Note: the PDK is modified. The flow below ran on IHP SG13G2 with a modified .lib file, in which the cells' delays, pin capacitances and power were randomly rescaled. The results are therefore not those of the original IHP SG13G2. The other PDK files (.lef, .gds, wire RC) are unchanged.

<file path="src/rtl/usb_rx_deserializer.sv">
// usb_rx_deserializer: width-generic serial-to-parallel converter feeding a one-entry valid/ready holding buffer.
// Stuffed bits are discarded; a completed word that finds the buffer occupied is dropped and flagged as overrun.
module usb_rx_deserializer #(
  parameter int DATA_WIDTH = 8,
  parameter bit LSB_FIRST = 1'b1,
  parameter int CW = $clog2(DATA_WIDTH)
) (
  input  logic                  clk,
  input  logic                  n_rst,
  input  logic                  clear,
  input  logic                  shift_enable,
  input  logic                  stuff_bit,
  input  logic                  d_orig,
  output logic [DATA_WIDTH-1:0] rcv_data,
  output logic [CW-1:0]         bit_count,
  output logic [DATA_WIDTH-1:0] word_data,
  output logic                  word_valid,
  input  logic                  word_ready,
  output logic                  overrun
);
  logic [DATA_WIDTH-1:0] rcv_data_q, rcv_data_d, shifted;
  logic [CW-1:0]         bit_count_q, bit_count_d;
  logic [DATA_WIDTH-1:0] word_data_q, word_data_d;
  logic                  word_valid_q, word_valid_d;
  logic                  overrun_q, overrun_d;
  logic                  sample, last_bit, complete, load;

  always_comb begin
    sample       = shift_enable & ~stuff_bit & ~clear;
    shifted      = LSB_FIRST ? {d_orig, rcv_data_q[DATA_WIDTH-1:1]} : {rcv_data_q[DATA_WIDTH-2:0], d_orig};
    last_bit     = bit_count_q == CW'(DATA_WIDTH - 1);
    complete     = sample & last_bit;
    // a word loads if the buffer is empty or being drained on this same edge
    load         = complete & (~word_valid_q | word_ready);
    rcv_data_d   = clear ? '0 : sample ? shifted : rcv_data_q;
    bit_count_d  = clear ? '0 : sample ? (last_bit ? '0 : bit_count_q + 1'b1) : bit_count_q;
    word_data_d  = load ? shifted : word_data_q;
    word_valid_d = load | (word_valid_q & ~word_ready);
    overrun_d    = ~clear & (overrun_q | (complete & ~load));
  end

  always_ff @(posedge clk or negedge n_rst) begin
    if (!n_rst) begin
      rcv_data_q   <= '0;
      bit_count_q  <= '0;
      word_data_q  <= '0;
      word_valid_q <= 1'b0;
      overrun_q    <= 1'b0;
    end else begin
      rcv_data_q   <= rcv_data_d;
      bit_count_q  <= bit_count_d;
      word_data_q  <= word_data_d;
      word_valid_q <= word_valid_d;
      overrun_q    <= overrun_d;
    end
  end

  assign rcv_data   = rcv_data_q;
  assign bit_count  = bit_count_q;
  assign word_data  = word_data_q;
  assign word_valid = word_valid_q;
  assign overrun    = overrun_q;
endmodule

</file>
<file path="config.mk">
export PLATFORM = ihp-sg13g2
export DESIGN_NAME = usb_rx_deserializer
export DESIGN_NICKNAME = d
export VERILOG_FILES = /design/src/rtl/usb_rx_deserializer.sv
export SDC_FILE = /design/constraint.sdc
export NUM_CORES = 1
export LEC_CHECK = 0
export BUFFER_PORTS_ARGS = -buffer_cell sg13g2_buf_2
export CORE_MARGIN = 20
export CORE_UTILIZATION = 30
export CTS_BUF_LIST = sg13g2_buf_8
export CTS_CLUSTER_SIZE = 7
export DETAILED_ROUTE_END_ITERATION = 10
export LIB_FILES = /design/modified/sg13g2_stdcell_typ_1p20V_25C.lib
export PLACE_DENSITY = 0.53
export SYNTH_ARGS = -nofsm -noshare
export SYNTH_HDL_FRONTEND = slang
export SYNTH_SLANG_ARGS = --single-unit
export TNS_END_PERCENT = 10
</file>
<file path="constraint.sdc">
create_clock -name clk -period 2.55 [get_ports clk]
set_input_delay 0.51 -clock clk [delete_from_list [all_inputs] [get_ports clk]]
set_output_delay 0.51 -clock clk [all_outputs]
set_load 0.01 [all_outputs]
</file>
<file path="ihp-sg13g2_excerpts/config.mk">
# Some lines of ihp-sg13g2/config.mk
# A value set with ?= is a default, which the design's own settings replace.
export DONT_USE_CELLS += \
sg13g2_lgcp_1 \
sg13g2_sighold \
sg13g2_slgcp_1 \
sg13g2_dfrbp_2
export IO_PLACER_V ?= Metal2
export IO_PLACER_H ?= Metal3
export MIN_ROUTING_LAYER    ?= Metal2
export MAX_ROUTING_LAYER    ?= Metal5
</file>
<file path="ihp-sg13g2_excerpts/tech.lef">
# Some lines of ihp-sg13g2/lef/sg13g2_tech.lef
LAYER Metal2
  TYPE ROUTING ;
  DIRECTION VERTICAL ;
  PITCH 0.48 ;
  WIDTH 0.20 ;
END Metal2
LAYER Metal3
  TYPE ROUTING ;
  DIRECTION HORIZONTAL ;
  PITCH 0.42 ;
  WIDTH 0.20 ;
END Metal3
LAYER Metal4
  TYPE ROUTING ;
  DIRECTION VERTICAL ;
  PITCH 0.48 ;
  WIDTH 0.20 ;
END Metal4
LAYER Metal5
  TYPE ROUTING ;
  DIRECTION HORIZONTAL ;
  PITCH 0.42 ;
  WIDTH 0.20 ;
END Metal5
# Some lines of ihp-sg13g2/lef/sg13g2_stdcell.lef
SITE CoreSite
  CLASS CORE ;
  SIZE 0.48 BY 3.78 ;
END CoreSite
</file>
<file path="ihp-sg13g2_excerpts/setRC.tcl">
# Some lines of ihp-sg13g2/setRC.tcl
# kohm/um and pF/um, for estimates until the routed wires are extracted.
set_layer_rc -layer Metal2 -resistance 2.53519E-03 -capacitance 1.69121E-04
set_layer_rc -layer Metal3 -resistance 1.54329E-03 -capacitance 1.82832E-04
set_layer_rc -layer Metal4 -resistance 6.31424E-04 -capacitance 1.66454E-04
set_layer_rc -layer Metal5 -resistance 6.84051E-04 -capacitance 8.57431E-05
set_wire_rc -signal -resistance 2.07259E-03 -capacitance 1.73072E-04
set_wire_rc -clock -resistance 2.48603E-03 -capacitance 1.44812E-04
</file>
<file path="ihp-sg13g2_excerpts/modified/cells.lib">
/* Modified .lib (not the original IHP SG13G2 values) */
/* An excerpt, not the whole library; the values are the modified ones that the flow read. Cells:
   for some kinds of gate, the type with the most total area after synthesis of the first run. Some
   cells of the worst setup path after synthesis of the first run are included. Some of that path's
   arcs have their delay table, with only the index points near the path's slews and loads. Of an
   arc's conditions, only those that set its delay on the path are kept. The other tables are
   samples, cut to their first index points. Other cells, attributes and tables are omitted. */
/* /design/modified/sg13g2_stdcell_typ_1p20V_25C.lib (modified) */
library (sg13g2_stdcell_typ_1p20V_25C) {
  delay_model : table_lookup;
  capacitive_load_unit (1,pf);
  leakage_power_unit : "1pW";
  time_unit : "1ns";
  voltage_unit : "1V";
  nom_voltage : 1.2;
  power_lut_template (POWER_7x7ds1) {
    variable_1 : input_transition_time;
    variable_2 : total_output_net_capacitance;
  }
  lu_table_template (TIMING_DELAY_7x7ds1) {
    variable_1 : input_net_transition;
    variable_2 : total_output_net_capacitance;
  }
  power_lut_template (passive_POWER_7x1ds1) {
    variable_1 : input_transition_time;
  }
  cell (sg13g2_a21oi_1) {
    area : 9.072;
    cell_leakage_power : 117.911;
    pin (Y) {
      direction : "output";
      function : "!((A1*A2)+B1)";
      timing () {
        related_pin : "A1";
        timing_sense : negative_unate;
        timing_type : combinational;
        cell_rise (TIMING_DELAY_7x7ds1) {
          index_1 ("0.0186, 0.0966, 0.174");
          index_2 ("0.001, 0.0234");
          values ( \
            "0.0384664, 0.146536", \
            "0.0595712, 0.173153", \
            "0.071124, 0.195531" \
          );
        }
      }
    }
    pin (A1) {
      direction : "input";
      capacitance : 0.00253169;
      rise_capacitance : 0.00250817;
      fall_capacitance : 0.00255521;
    }
    pin (A2) {
      direction : "input";
      capacitance : 0.00256157;
      rise_capacitance : 0.00260049;
      fall_capacitance : 0.00252265;
    }
    pin (B1) {
      direction : "input";
      capacitance : 0.00241776;
      rise_capacitance : 0.00247699;
      fall_capacitance : 0.00235854;
    }
  }
  cell (sg13g2_and4_1) {
    area : 14.5152;
    cell_leakage_power : 103.298;
    pin (X) {
      direction : "output";
      function : "(A*B*C*D)";
      timing () {
        related_pin : "A";
        timing_sense : positive_unate;
        timing_type : combinational;
        cell_rise (TIMING_DELAY_7x7ds1) {
          index_1 ("0.0186, 0.0966");
          index_2 ("0.001, 0.0234");
          values ( \
            "0.125161, 0.216315", \
            "0.158246, 0.250154" \
          );
        }
      }
    }
    pin (A) {
      direction : "input";
      capacitance : 0.00244086;
      rise_capacitance : 0.00242709;
      fall_capacitance : 0.00245463;
    }
    pin (B) {
      direction : "input";
      capacitance : 0.00257066;
      rise_capacitance : 0.00260617;
      fall_capacitance : 0.00253515;
    }
    pin (C) {
      direction : "input";
      capacitance : 0.00256593;
      rise_capacitance : 0.00261102;
      fall_capacitance : 0.00252083;
    }
    pin (D) {
      direction : "input";
      capacitance : 0.00257412;
      rise_capacitance : 0.00262894;
      fall_capacitance : 0.0025193;
    }
  }
  cell (sg13g2_buf_8) {
    area : 23.5872;
    cell_leakage_power : 623.421;
    pin (X) {
      direction : "output";
      function : "A";
      timing () {
        related_pin : "A";
        timing_sense : positive_unate;
        timing_type : combinational;
        cell_rise (TIMING_DELAY_7x7ds1) {
          index_1 ("0.0186, 0.0966");
          index_2 ("0.001, 0.1872");
          values ( \
            "0.0569878, 0.131285", \
            "0.0955521, 0.171049" \
          );
        }
      }
    }
    pin (A) {
      direction : "input";
      capacitance : 0.00685262;
      rise_capacitance : 0.00696708;
      fall_capacitance : 0.00673818;
    }
  }
  cell (sg13g2_dfrbpq_1) {
    area : 48.9888;
    cell_leakage_power : 372.677;
    pin (Q) {
      direction : "output";
      function : "IQ";
      timing () {
        related_pin : "CLK";
        timing_sense : non_unate;
        timing_type : rising_edge;
        cell_rise (TIMING_DELAY_7x7ds1) {
          index_1 ("0.0186, 0.0966, 0.174");
          index_2 ("0.001, 0.0234");
          values ( \
            "0.19539, 0.276945", \
            "0.242354, 0.324627", \
            "0.27444, 0.356563" \
          );
        }
      }
    }
    pin (CLK) {
      direction : "input";
      capacitance : 0.0026312;
      rise_capacitance : 0.00282088;
      fall_capacitance : 0.00240989;
      internal_power () {
        rise_power (passive_POWER_7x1ds1) {
          index_1 ("0.0186, 0.0966");
          values ( \
            "0.0129248, 0.0124728" \
          );
        }
      }
    }
    pin (D) {
      direction : "input";
      capacitance : 0.00134864;
      rise_capacitance : 0.00133905;
      fall_capacitance : 0.00135823;
    }
    pin (RESET_B) {
      direction : "input";
      capacitance : 0.00483233;
      rise_capacitance : 0.00484176;
      fall_capacitance : 0.00482446;
    }
    ff (IQ,IQN) {
      clear : "RESET_B'";
      clocked_on : "CLK";
      next_state : "D";
    }
  }
  cell (sg13g2_inv_1) {
    area : 5.4432;
    cell_leakage_power : 66.7834;
    pin (Y) {
      direction : "output";
      function : "!(A)";
      timing () {
        related_pin : "A";
        timing_sense : negative_unate;
        timing_type : combinational;
        cell_rise (TIMING_DELAY_7x7ds1) {
          index_1 ("0.0186, 0.0966, 0.174");
          index_2 ("0.001, 0.0234, 0.039");
          values ( \
            "0.0248833, 0.102725, 0.155046", \
            "0.0481984, 0.154129, 0.208534", \
            "0.0598458, 0.194846, 0.255597" \
          );
        }
      }
    }
    pin (A) {
      direction : "input";
      capacitance : 0.00226529;
      rise_capacitance : 0.00230617;
      fall_capacitance : 0.00222441;
    }
  }
  cell (sg13g2_mux2_1) {
    area : 18.144;
    cell_leakage_power : 165.047;
    pin (X) {
      direction : "output";
      function : "(!S*A0)+(S*A1)";
      timing () {
        related_pin : "S";
        timing_sense : negative_unate;
        timing_type : combinational;
        when : "(A0 * !A1)";
        cell_fall (TIMING_DELAY_7x7ds1) {
          index_1 ("0.0186, 0.0966");
          index_2 ("0.001, 0.0234");
          values ( \
            "0.127518, 0.188309", \
            "0.158233, 0.218957" \
          );
        }
      }
      internal_power () {
        related_pin : "S";
        rise_power (POWER_7x7ds1) {
          index_1 ("0.0186, 0.0966, 0.174");
          index_2 ("0.001, 0.0234, 0.039");
          values ( \
            "0.0121629, 0.0126729, 0.0127097", \
            "0.0120405, 0.0125246, 0.0126029", \
            "0.0119987, 0.0123879, 0.0124705" \
          );
        }
      }
    }
    pin (A0) {
      direction : "input";
      capacitance : 0.00297519;
      rise_capacitance : 0.00302062;
      fall_capacitance : 0.00292975;
    }
    pin (A1) {
      direction : "input";
      capacitance : 0.00308653;
      rise_capacitance : 0.00313178;
      fall_capacitance : 0.00304128;
    }
    pin (S) {
      direction : "input";
      capacitance : 0.00540383;
      rise_capacitance : 0.00545335;
      fall_capacitance : 0.00535431;
    }
  }
  cell (sg13g2_nand2_1) {
    area : 7.2576;
    cell_leakage_power : 107.244;
    pin (Y) {
      direction : "output";
      function : "!(A*B)";
      timing () {
        related_pin : "A";
        timing_sense : negative_unate;
        timing_type : combinational;
        cell_rise (TIMING_DELAY_7x7ds1) {
          index_1 ("0.0186, 0.0966, 0.174");
          index_2 ("0.001, 0.0234, 0.039");
          values ( \
            "0.0327139, 0.125079, 0.187338", \
            "0.0629361, 0.186499, 0.250979", \
            "0.0780182, 0.235164, 0.307345" \
          );
        }
      }
      internal_power () {
        related_pin : "B";
        rise_power (POWER_7x7ds1) {
          index_1 ("0.0186, 0.0966");
          index_2 ("0.001, 0.0234, 0.039");
          values ( \
            "0.00312658, 0.00336306, 0.0033235", \
            "0.00288207, 0.00314487, 0.0031532" \
          );
        }
      }
    }
    pin (A) {
      direction : "input";
      capacitance : 0.00259734;
      rise_capacitance : 0.00263488;
      fall_capacitance : 0.0025598;
    }
    pin (B) {
      direction : "input";
      capacitance : 0.00268031;
      rise_capacitance : 0.00278643;
      fall_capacitance : 0.00257418;
    }
  }
  cell (sg13g2_nor2b_2) {
    area : 12.7008;
    cell_leakage_power : 177.415;
    pin (Y) {
      direction : "output";
      function : "!(A+!B_N)";
      timing () {
        related_pin : "B_N";
        timing_sense : positive_unate;
        timing_type : combinational;
        cell_rise (TIMING_DELAY_7x7ds1) {
          index_1 ("0.0186, 0.0966");
          index_2 ("0.001, 0.0468");
          values ( \
            "0.114694, 0.312414", \
            "0.170213, 0.368105" \
          );
        }
      }
    }
    pin (A) {
      direction : "input";
      capacitance : 0.00595523;
      rise_capacitance : 0.00611938;
      fall_capacitance : 0.0057911;
    }
    pin (B_N) {
      direction : "input";
      capacitance : 0.00281449;
      rise_capacitance : 0.00286127;
      fall_capacitance : 0.00276772;
    }
  }
  cell (sg13g2_o21ai_1) {
    area : 9.072;
    cell_leakage_power : 126.64;
    pin (Y) {
      direction : "output";
      function : "!((A1+A2)*B1)";
      timing () {
        related_pin : "A1";
        timing_sense : negative_unate;
        timing_type : combinational;
        cell_rise (TIMING_DELAY_7x7ds1) {
          index_1 ("0.0186, 0.0966");
          index_2 ("0.001, 0.0234");
          values ( \
            "0.0922413, 0.308605", \
            "0.131581, 0.353324" \
          );
        }
      }
    }
    pin (A1) {
      direction : "input";
      capacitance : 0.00313554;
      rise_capacitance : 0.00322169;
      fall_capacitance : 0.0030494;
    }
    pin (A2) {
      direction : "input";
      capacitance : 0.00310676;
      rise_capacitance : 0.00328061;
      fall_capacitance : 0.0029329;
    }
    pin (B1) {
      direction : "input";
      capacitance : 0.00298496;
      rise_capacitance : 0.00306865;
      fall_capacitance : 0.00290127;
    }
  }
  cell (sg13g2_or3_1) {
    area : 12.7008;
    cell_leakage_power : 115.827;
    pin (X) {
      direction : "output";
      function : "(A+B+C)";
      timing () {
        related_pin : "A";
        timing_sense : positive_unate;
        timing_type : combinational;
        cell_rise (TIMING_DELAY_7x7ds1) {
          index_1 ("0.0186, 0.0966");
          index_2 ("0.001, 0.0234, 0.039");
          values ( \
            "0.0806955, 0.165246, 0.219884", \
            "0.131802, 0.216846, 0.271434" \
          );
        }
      }
    }
    pin (A) {
      direction : "input";
      capacitance : 0.00277583;
      rise_capacitance : 0.00278715;
      fall_capacitance : 0.00276452;
    }
    pin (B) {
      direction : "input";
      capacitance : 0.00270456;
      rise_capacitance : 0.00274389;
      fall_capacitance : 0.00266524;
    }
    pin (C) {
      direction : "input";
      capacitance : 0.0025713;
      rise_capacitance : 0.00267435;
      fall_capacitance : 0.00246825;
    }
  }
  cell (sg13g2_xnor2_1) {
    area : 14.5152;
    cell_leakage_power : 136.337;
    pin (Y) {
      direction : "output";
      function : "!(A^B)";
      timing () {
        related_pin : "A";
        timing_sense : non_unate;
        timing_type : combinational;
        cell_rise (TIMING_DELAY_7x7ds1) {
          index_1 ("0.0186, 0.0966, 0.174");
          index_2 ("0.001, 0.0234");
          values ( \
            "0.0549401, 0.188279", \
            "0.0827572, 0.220769", \
            "0.100038, 0.248831" \
          );
        }
      }
    }
    pin (A) {
      direction : "input";
      capacitance : 0.00522826;
      rise_capacitance : 0.00525913;
      fall_capacitance : 0.0051974;
    }
    pin (B) {
      direction : "input";
      capacitance : 0.00473213;
      rise_capacitance : 0.00475194;
      fall_capacitance : 0.00471232;
    }
  }
}
</file>
The following results are with the modified .lib, not the original.
* Cells and area after synthesis of the first run, for the excerpt's cell types
** Instances and area
- dfrbpq_1 :: count 21, area 1028.8 sq um
- mux2_1 :: count 8, area 145.2 sq um
- nand2_1 :: count 17, area 123.4 sq um
- a21oi_1 :: count 9, area 81.6 sq um
- buf_8 :: count 2, area 47.2 sq um
- xnor2_1 :: count 2, area 29.0 sq um
- nor2b_2 :: count 2, area 25.4 sq um
- o21ai_1 :: count 2, area 18.1 sq um
- and4_1 :: count 1, area 14.5 sq um
- or3_1 :: count 1, area 12.7 sq um
- inv_1 :: count 1, area 5.4 sq um
- types not in the excerpt (6) :: count 9, area 79.8 sq um
- all cells :: count 75, area 1611.2 sq um

* Slew, load and delay along the worst setup path after synthesis of the first run
No wires, ideal clock.
** Start of the path
- Path type :: input -> register
- Arrival at the input port :: 0.5100 ns
** Arc by arc
- nor2b_2 :: timing arc B_N -> Y, edge in and out rise -> rise, input slew 0.0000 ns, load capacitance 0.0094 pF, cell delay 0.1377 ns, arrival at the output 0.6477 ns
- and4_1 :: timing arc A -> X, edge in and out rise -> rise, input slew 0.0834 ns, load capacitance 0.0070 pF, cell delay 0.1771 ns, arrival at the output 0.8248 ns
- buf_8 :: timing arc A -> X, edge in and out rise -> rise, input slew 0.0599 ns, load capacitance 0.0436 pF, cell delay 0.0946 ns, arrival at the output 0.9194 ns
- mux2_1 :: timing arc S -> X, edge in and out rise -> fall, input slew 0.0374 ns, load capacitance 0.0014 pF, cell delay 0.1359 ns, arrival at the output 1.0552 ns
** At the end point
- Arrival :: 1.0552 ns
- Data required time :: 2.3986 ns
- Setup slack :: 1.3433 ns

The following results are with the modified .lib, not the original.
==> results of run 1 <==
==> placed cells by master, fill, tap and decap left out, drive strengths merged <==
cell type,instances
nand3,1
dfrbpq,21
nand3b,1
and4,1
nand2b,3
and2,1
nand2,17
or3,1
xnor2,2
o21ai,2
mux2,8
inv,4
nor2,2
a21oi,9
buf,36
nor2b,2
==> synthesized netlist by cell type <==
cell type / instances / share of area, %
nand3_1: 1 / 0.56
xnor2_1: 2 / 1.8
a21oi_1: 9 / 5.1
and4_1: 1 / 0.90
nand2_1: 17 / 7.7
buf_1: 1 / 0.45
nor2_1: 2 / 0.90
o21ai_1: 2 / 1.1
buf_8: 2 / 2.9
nand3b_1: 1 / 0.79
nor2b_2: 2 / 1.6
mux2_1: 8 / 9.0
dfrbpq_1: 21 / 64
nand2b_1: 3 / 1.7
inv_1: 1 / 0.34
or3_1: 1 / 0.79
and2_1: 1 / 0.56
==> area by class of cell <==
class / count / area (um2)
multi-input cells: 50 / 522.5
clock inverters: 3 / 16.33
repair buffers: 31 / 274.0
inverters: 1 / 5.443
fillers: 316 / 2999
clock buffers: 5 / 117.9
flip-flops and latches: 21 / 1029
==> power by group <==
group	total [mW]	internal, mW	switching (mW)
Combinational	0.0261	0.0142	0.0120
Sequential	0.528	0.526	0.00167
Clock	0.373	0.290	0.0836
Total	0.927	0.830	0.0973
==> state kept, by name, indices dropped and copies added, names as in the netlist <==
register    flops
word_data       8
rcv_data        8
overrun         1
word_valid      1
bit_count       3
==> worst max-delay path by stage <==
| stage | startpoint | to | slack (ns) | cells past startpoint |
|---|---|---|---|---|
| floorplan | shift_enable | word_data[0]$_DFFE_PN0P_ | 1.34 | 4 |
| global placement | shift_enable | word_data[1]$_DFFE_PN0P_ | 1.06 | 4 |
| detailed placement | shift_enable | word_data[2]$_DFFE_PN0P_ | 1.03 | 4 |
| CTS | shift_enable | word_data[2]$_DFFE_PN0P_ | 1.17 | 4 |
| global route | shift_enable | word_data[2]$_DFFE_PN0P_ | 1.12 | 4 |
| finish | shift_enable | word_data[2]$_DFFE_PN0P_ | 1.20 | 4 |
==> kinds of logic after synthesis <==
group / count (synthesis) / synth area share (%)
AND/OR/NAND/NOR: 29 / 15.43
AO/OA/AOI/OAI: 11 / 6.194
multiplexers: 8 / 9.009
buffers and inverters: 4 / 3.716
XOR/XNOR: 2 / 1.802
flip-flops: 21 / 63.85
==> metal layers <==
layer   GRT usage (%)  share of wire, %
Metal2          7.986                50
Metal3          5.953                50
Metal4              0                 0
Metal5              0                 0
==> worst max-delay path, stage by stage <==
cell	delay [ns]
buf_2	0.06
nor2b_2	0.18
and4_1	0.38
mux2_1	0.20
==> flow_summary.toml, run 1 <==
[synth]
ys_ff_latch = 21
syn_nets = 82
synth_warnings = 1
synth_cell_types = 17
yosysSeqAreaShare_pct = 63.85
synth_area_per_cell_um2 = 21.48
synth_area_um2 = 1611
postSynthCellCount = 75

[sta]
drv_slew = 0
period_needed_ns = 1.347
finalHoldViolCount = 0
fin_skew_ns = 0.002873
max_freq_ghz = 0.7421
holdWs_ns = 0.3588
rsz0062_at_grt = "false"
max_slew_margin_pct = 88.42
timing.final.ws_setup_ns = 1.203
drv_fanout = 0
setup_viol = 0
tightest_slew_ns = 0.2904
finalCritPeriodShare_pct = 52.84
tns_ns = 0

[detailed_routing]
first_pass_iters = 2
via_per_inst = 5.577
drt-total-wl_um = 2871
drc = 0
wl_metal4_um = 0
drt_iter0_markers = 21
dr_total_vias = 619
drt-metal2-wl_um = 1447
ant_nets = 0
routed-wl-metal3_um = 1423
wl_per_cell_um = 25.86

[layout]
layout-drive-gt1-share_pct = 30.63
final_area_um2 = 1965
diodes = 0
nets = 117
area_growth_pct = 21.96
layout.cells.non_filler = 111
post-route-util_pct = 39.58

[critical_path]
path_max_fanout = 8
crit_arrival_ns = 1.34
worstSetupPathType = "input pin to flop"
cp-start-kind = "input pin"
cp.required_ns = 2.54
worstSetupEndpointType = "flop"
reg2reg_from = "bit_count[2]$_DFFE_PN0P_"
rrSetupSlack_ns = 1.36
crit-reg2reg-capture = "word_data[2]$_DFFE_PN0P_"
r2r_cells = 3

[floorplanning]
core-area_um2 = 4964
n_tap_cell = 0
design.portCount = 28
die_height_um = 113.3
die_w_um = 113.3
dieArea_um2 = 12830
row_count = 18
initial_core_util_pct = 32.46

[place]
dp.final_hpwl_um = 2176
numPortBuffers = 27
dp_cells = 103
pre_cts_slack_ns = 1.026
placed_cell_area_um2 = 1831
finalWeightedCongestion = 0.5011

[hold_path]
hp-start = "rcv_data[0]$_DFFE_PN0P_"
hold_class = "flop to flop"
whs_endpoint = "rcv_data[0]$_DFFE_PN0P_"
holdPathStages = 2

[clock_tree]
cts_buffers = 5
insertion_delay_ns = 0.14
clockBufferDepth = 2
root_buffer = "buf_8"
clock_sinks = 21
clkTransAtPathRegs_ns = 0.03
h-tree-depth = 2
hold_buffers = 0
cts_tree = "done"
postCtsSetupBuffers = 0
ctsResizeCount = 0

[global_route]
grt_overflow = 0
grt_max_degree = 9
track_usage_pct = 3.426
first_global_vias = 689
grt_pass1_wl_um = 4478
antenna_found_initial = 0

[job]
cap_violations = 0

[pwr]
peakVddDrop_uv = 2086
p_leak_nw = 160.5
p_per_area_nw_per_um2 = 471.7
finalPower_uw = 927.0

[outcome]
status = "finished clean"
Power figures use the tool's default switching activity.
==> inputs of run 2 (changes only) <==
==> constraint.sdc (replaced) <==
create_clock -name clk -period 1.4 [get_ports clk]
set_input_delay 0.28 -clock clk [delete_from_list [all_inputs] [get_ports clk]]
set_output_delay 0.28 -clock clk [all_outputs]
set_load 0.01 [all_outputs]
The following results are with the modified .lib, not the original.
==> flow_summary.toml, run 2 (synthesis gave the netlist of run 1 again) <==
[sta]
fin_skew_ns = 0.001648
drv_fanout = 0
tightest_slew_ns = 0.2951
tns_ns = 0
drv_slew = 0
period_needed_ns = 1.197
timing.final.ws_setup_ns = 0.2028
holdWs_ns = 0.3150
setup_viol = 0
finalCritPeriodShare_pct = 85.51
max_slew_margin_pct = 88.23
finalHoldViolCount = 0
rsz0062_at_grt = "false"
max_freq_ghz = 0.8353

[hold_path]
holdPathStages = 2
hold_class = "input pin to flop"

[global_route]
antenna_found_initial = 0
grt_overflow = 0
grt_busiest_layer = "Metal2"
metal2_usage_pct = 8.483
track_usage_pct = 3.459
grt_max_degree = 9
grt_pass1_wl_um = 4572
first_global_vias = 669
grtUsagemetal4_pct = 0
grt_util_metal3_pct = 5.695

[layout]
diodes = 0
fillers = 311
final_common_cell = "buf_2"
layout-drive-gt1-share_pct = 30.36
final_cell_mix = "buf_2, dfrbpq_1, nand2_1, a21oi_1, mux2_1"
area_growth_pct = 22.41
nets = 118

[outcome]
status = "finished clean"

[pwr]
p_int_mw = 1.511
p_clk_share_pct = 39.7
p_comb_share_pct = 2.9
peakVddDrop_uv = 10130
seqPwrFrac_pct = 57.3
swShare_pct = 9.839
p_leak_nw = 160.9
p_switching_uw = 165.0
p_per_area_nw_per_um2 = 850.1
finalPower_mw = 1.677

[detailed_routing]
dr_total_vias = 619
drc = 0
via_per_inst = 5.527
drt_iter0_markers = 30
ant_nets = 0
first_pass_iters = 3
drt-total-wl_um = 2921
wl_per_cell_um = 26.08

[critical_path]
path_max_fanout = 8
rrSetupSlack_ns = 0.20
crit_arrival_ns = 1.19
r2r_cells = 3
worstSetupPathType = "flop to flop"
cp.required_ns = 1.39
worstSetupEndpointType = "flop"
cp-start-kind = "flop"

[clock_tree]
hold_buffers = 0
clock_sinks = 21
cts_tree = "done"
postCtsSetupBuffers = 0
ctsResizeCount = 0
insertion_delay_ns = 0.14
clkTransAtPathRegs_ns = 0.03
root_buffer = "buf_8"
h-tree-depth = 2
clockBufferDepth = 2
cts_buffers = 5

[place]
finalWeightedCongestion = 0.5000
numPortBuffers = 27
pre_cts_slack_ns = 0.1281
dp.final_hpwl_um = 2257

[floorplanning]
die_w_um = 113.3
design.portCount = 28
initial_core_util_pct = 32.46
dieArea_um2 = 12830
die_height_um = 113.3
core-area_um2 = 4964
n_tap_cell = 0
row_count = 18

[job]
cap_violations = 0
run 2: changes by cell type in the layout (fill, tap and decap cells not counted), sizes merged:
cell and change:
buf +1
run 2: area by class of cell:
class                      instances  area (um2)  share of cell area (%)
clock buffer                       5       117.9                   5.980
clock inverter                     3       16.33                  0.8280
inverter                           1       5.443                  0.2760
multi-input combinational         50       522.5                   26.49
sequential                        21        1029                   52.16
timing repair buffer              32       281.2                   14.26
run 2: power by group through the flow:
stage	Clock (mW)	Combinational, mW	Sequential, mW
after floorplan	0	0.0216	0.971
after global placement	0	0.0496	0.969
after detailed placement	0	0.0503	0.969
after CTS	0.676	0.0504	0.961
after global routing	0.706	0.0536	0.961
final	0.666	0.0490	0.961
run 2: worst max-delay path: stages, from the launching register on:
cell      delay, ns
dfrbpq_1       0.27
nor2b_2        0.20
and4_1         0.38
mux2_1         0.20
run 2: stage by stage:
| step | cell area (um2) | utilization [%] | instances |
|---|---|---|---|
| floorplan | 1611 | - | 75 |
| global placement | 1838 | 37.02 | 104 |
| detailed placement | 1838 | 37.02 | 104 |
| CTS | 1972 | 39.73 | 112 |
| global route | 1972 | 39.73 | 112 |
| finish | 1972 | 39.73 | 112 |
run 2: per-layer routing:
layer	part of all wire [%]	wire length, um
Metal2	51	1479
Metal3	49	1442
Metal4	0	0
Metal5	0	0
run 2: final timing paths:
check	startpoint	to
max	bit_count[2]$_DFFE_PN0P_	word_data[7]$_DFFE_PN0P_
min	clear	rcv_data[7]$_DFFE_PN0P_
max reg2reg	bit_count[2]$_DFFE_PN0P_	word_data[7]$_DFFE_PN0P_
min reg2reg	word_data[4]$_DFFE_PN0P_	word_data[4]$_DFFE_PN0P_
max in group asynchronous	n_rst	bit_count[0]$_DFFE_PN0P_
min in group asynchronous	n_rst	overrun$_DFF_PN0_
==> inputs of run 3 (changes only) <==
--- a/config.mk
+++ b/config.mk
@@ -13,6 +13,7 @@
 export DETAILED_ROUTE_END_ITERATION = 10
 export LIB_FILES = /design/modified/sg13g2_stdcell_typ_1p20V_25C.lib
 export PLACE_DENSITY = 0.53
+export REMOVE_ABC_BUFFERS = 1
 export SYNTH_ARGS = -nofsm -noshare
 export SYNTH_HDL_FRONTEND = slang
 export SYNTH_SLANG_ARGS = --single-unit
The following results are with the modified .lib, not the original.
==> flow_summary.toml, run 3 (synthesis gave the netlist of run 1 again) <==
[outcome]
status = "finished clean"

[critical_path]
r2r_cells = 3
critPathLaunch = "bit_count[2]$_DFFE_PN0P_"
cp-start-kind = "flop"
cp-endpoint = "word_data[3]$_DFFE_PN0P_"
path_buf_inv = 0
rrSetupSlack_ns = 0.24
crit_path_cell_trace = "nor2b_2 > and4_1 > mux2_1"
crit_arrival_ns = 1.16
max_stage_delay_ns = 0.37
path_max_fanout = 8
reg2reg_from = "bit_count[2]$_DFFE_PN0P_"
crit-reg2reg-capture = "word_data[3]$_DFFE_PN0P_"
worstSetupPathType = "flop to flop"
cp.depth = 3
crit_family = "simple AND/OR/NAND/NOR gates"
cp.required_ns = 1.39
worstSetupEndpointType = "flop"
cpMaxStageDelayCell = "and4_1"

[sta]
tightest_slew_ns = 0.3047
timing.final.ws_setup_ns = 0.2359
max_freq_ghz = 0.8590
finalHoldViolCount = 0
setup_viol = 0
holdWs_ns = 0.3196
finalCritPeriodShare_pct = 83.15
max_slew_margin_pct = 87.85
drv_slew = 0
tns_ns = 0
fin_skew_ns = 0.002047
rsz0062_at_grt = "false"
drv_fanout = 0
period_needed_ns = 1.164

[clock_tree]
cts_buffers = 5
cts_tree = "done"
postCtsSetupBuffers = 0
clockBufferDepth = 2
ctsResizeCount = 0
clock_sinks = 21
insertion_delay_ns = 0.14
clkTransAtPathRegs_ns = 0.03
root_buffer = "buf_8"
hold_buffers = 0
h-tree-depth = 2

[floorplanning]
core-area_um2 = 4964
initial_core_util_pct = 32.46
row_count = 18
dieArea_um2 = 12830
die_height_um = 113.3
design.portCount = 28
n_tap_cell = 0
die_w_um = 113.3

[hold_path]
hold_class = "input pin to flop"
holdPathStages = 2

[pwr]
peakVddDrop_uv = 5605
p_int_mw = 1.511
p_clk_share_pct = 40.0
p_leak_nw = 160.5
p_comb_share_pct = 2.8
p_switching_uw = 169.2
seqPwrFrac_pct = 57.2
p_per_area_nw_per_um2 = 855.0
swShare_pct = 10.07
finalPower_mw = 1.680

[detailed_routing]
drt_iter0_markers = 35
via_per_inst = 5.432
drc = 0
drt-total-wl_um = 2859
dr_total_vias = 603
ant_nets = 0
wl_per_cell_um = 25.76
first_pass_iters = 2

[layout]
final_area_um2 = 1965
final_common_cell = "buf_2"
post-route-util_pct = 39.58
layout-drive-gt1-share_pct = 30.63
fillers = 312
diodes = 0
final_cell_mix = "buf_2, dfrbpq_1, nand2_1, a21oi_1, mux2_1"
layout.cells.non_filler = 111
nets = 117
area_growth_pct = 21.96

[global_route]
metal2_usage_pct = 8.101
grt_pass1_wl_um = 4320
grt_util_metal3_pct = 5.352
grt_max_degree = 9
grtUsagemetal4_pct = 0
grt_overflow = 0
antenna_found_initial = 0
first_global_vias = 628
track_usage_pct = 3.278
grt_busiest_layer = "Metal2"

[place]
placed_cell_area_um2 = 1831
dp_cells = 103
finalWeightedCongestion = 0.5057
numPortBuffers = 27
dp.final_hpwl_um = 2231
pre_cts_slack_ns = 0.1439

[job]
cap_violations = 0
==> run 3: power by group through the flow <==
stage          Combinational [mW]  Clock, mW  Sequential [mW]
2_1_floorplan              0.0140          0            0.971
3_3_place_gp               0.0478          0            0.969
3_5_place_dp               0.0486          0            0.969
4_1_cts                    0.0486      0.680            0.961
5_1_grt                    0.0517      0.705            0.961
6_report                   0.0478      0.671            0.961
==> run 3: routing by layer <==
layer	vias up	wire [um]
Metal1	340	-
Metal2	263	1544
Metal3	0	1314
Metal4	0	0
Metal5	-	0
==> run 3: layout make-up <==
class | instances | area (um2) | share of cell area (%)
multi-input cells | 50 | 522.5 | 26.59
repair buffers | 31 | 274.0 | 13.94
inverters | 1 | 5.443 | 0.2770
flip-flops and latches | 21 | 1029 | 52.35
clock inverters | 3 | 16.33 | 0.8310
clock buffers | 5 | 117.9 | 6.002
==> run 3: how the worst min path moves through the flow <==
stage	startpoint	end	slack, ns
after detailed placement	rcv_data[0]$_DFFE_PN0P_	rcv_data[0]$_DFFE_PN0P_	0.35
final	clear	rcv_data[7]$_DFFE_PN0P_	0.32
after floorplan	clear	bit_count[2]$_DFFE_PN0P_	0.34
after CTS	clear	bit_count[2]$_DFFE_PN0P_	0.32
after global placement	rcv_data[0]$_DFFE_PN0P_	rcv_data[0]$_DFFE_PN0P_	0.35
after global routing	clear	rcv_data[7]$_DFFE_PN0P_	0.32
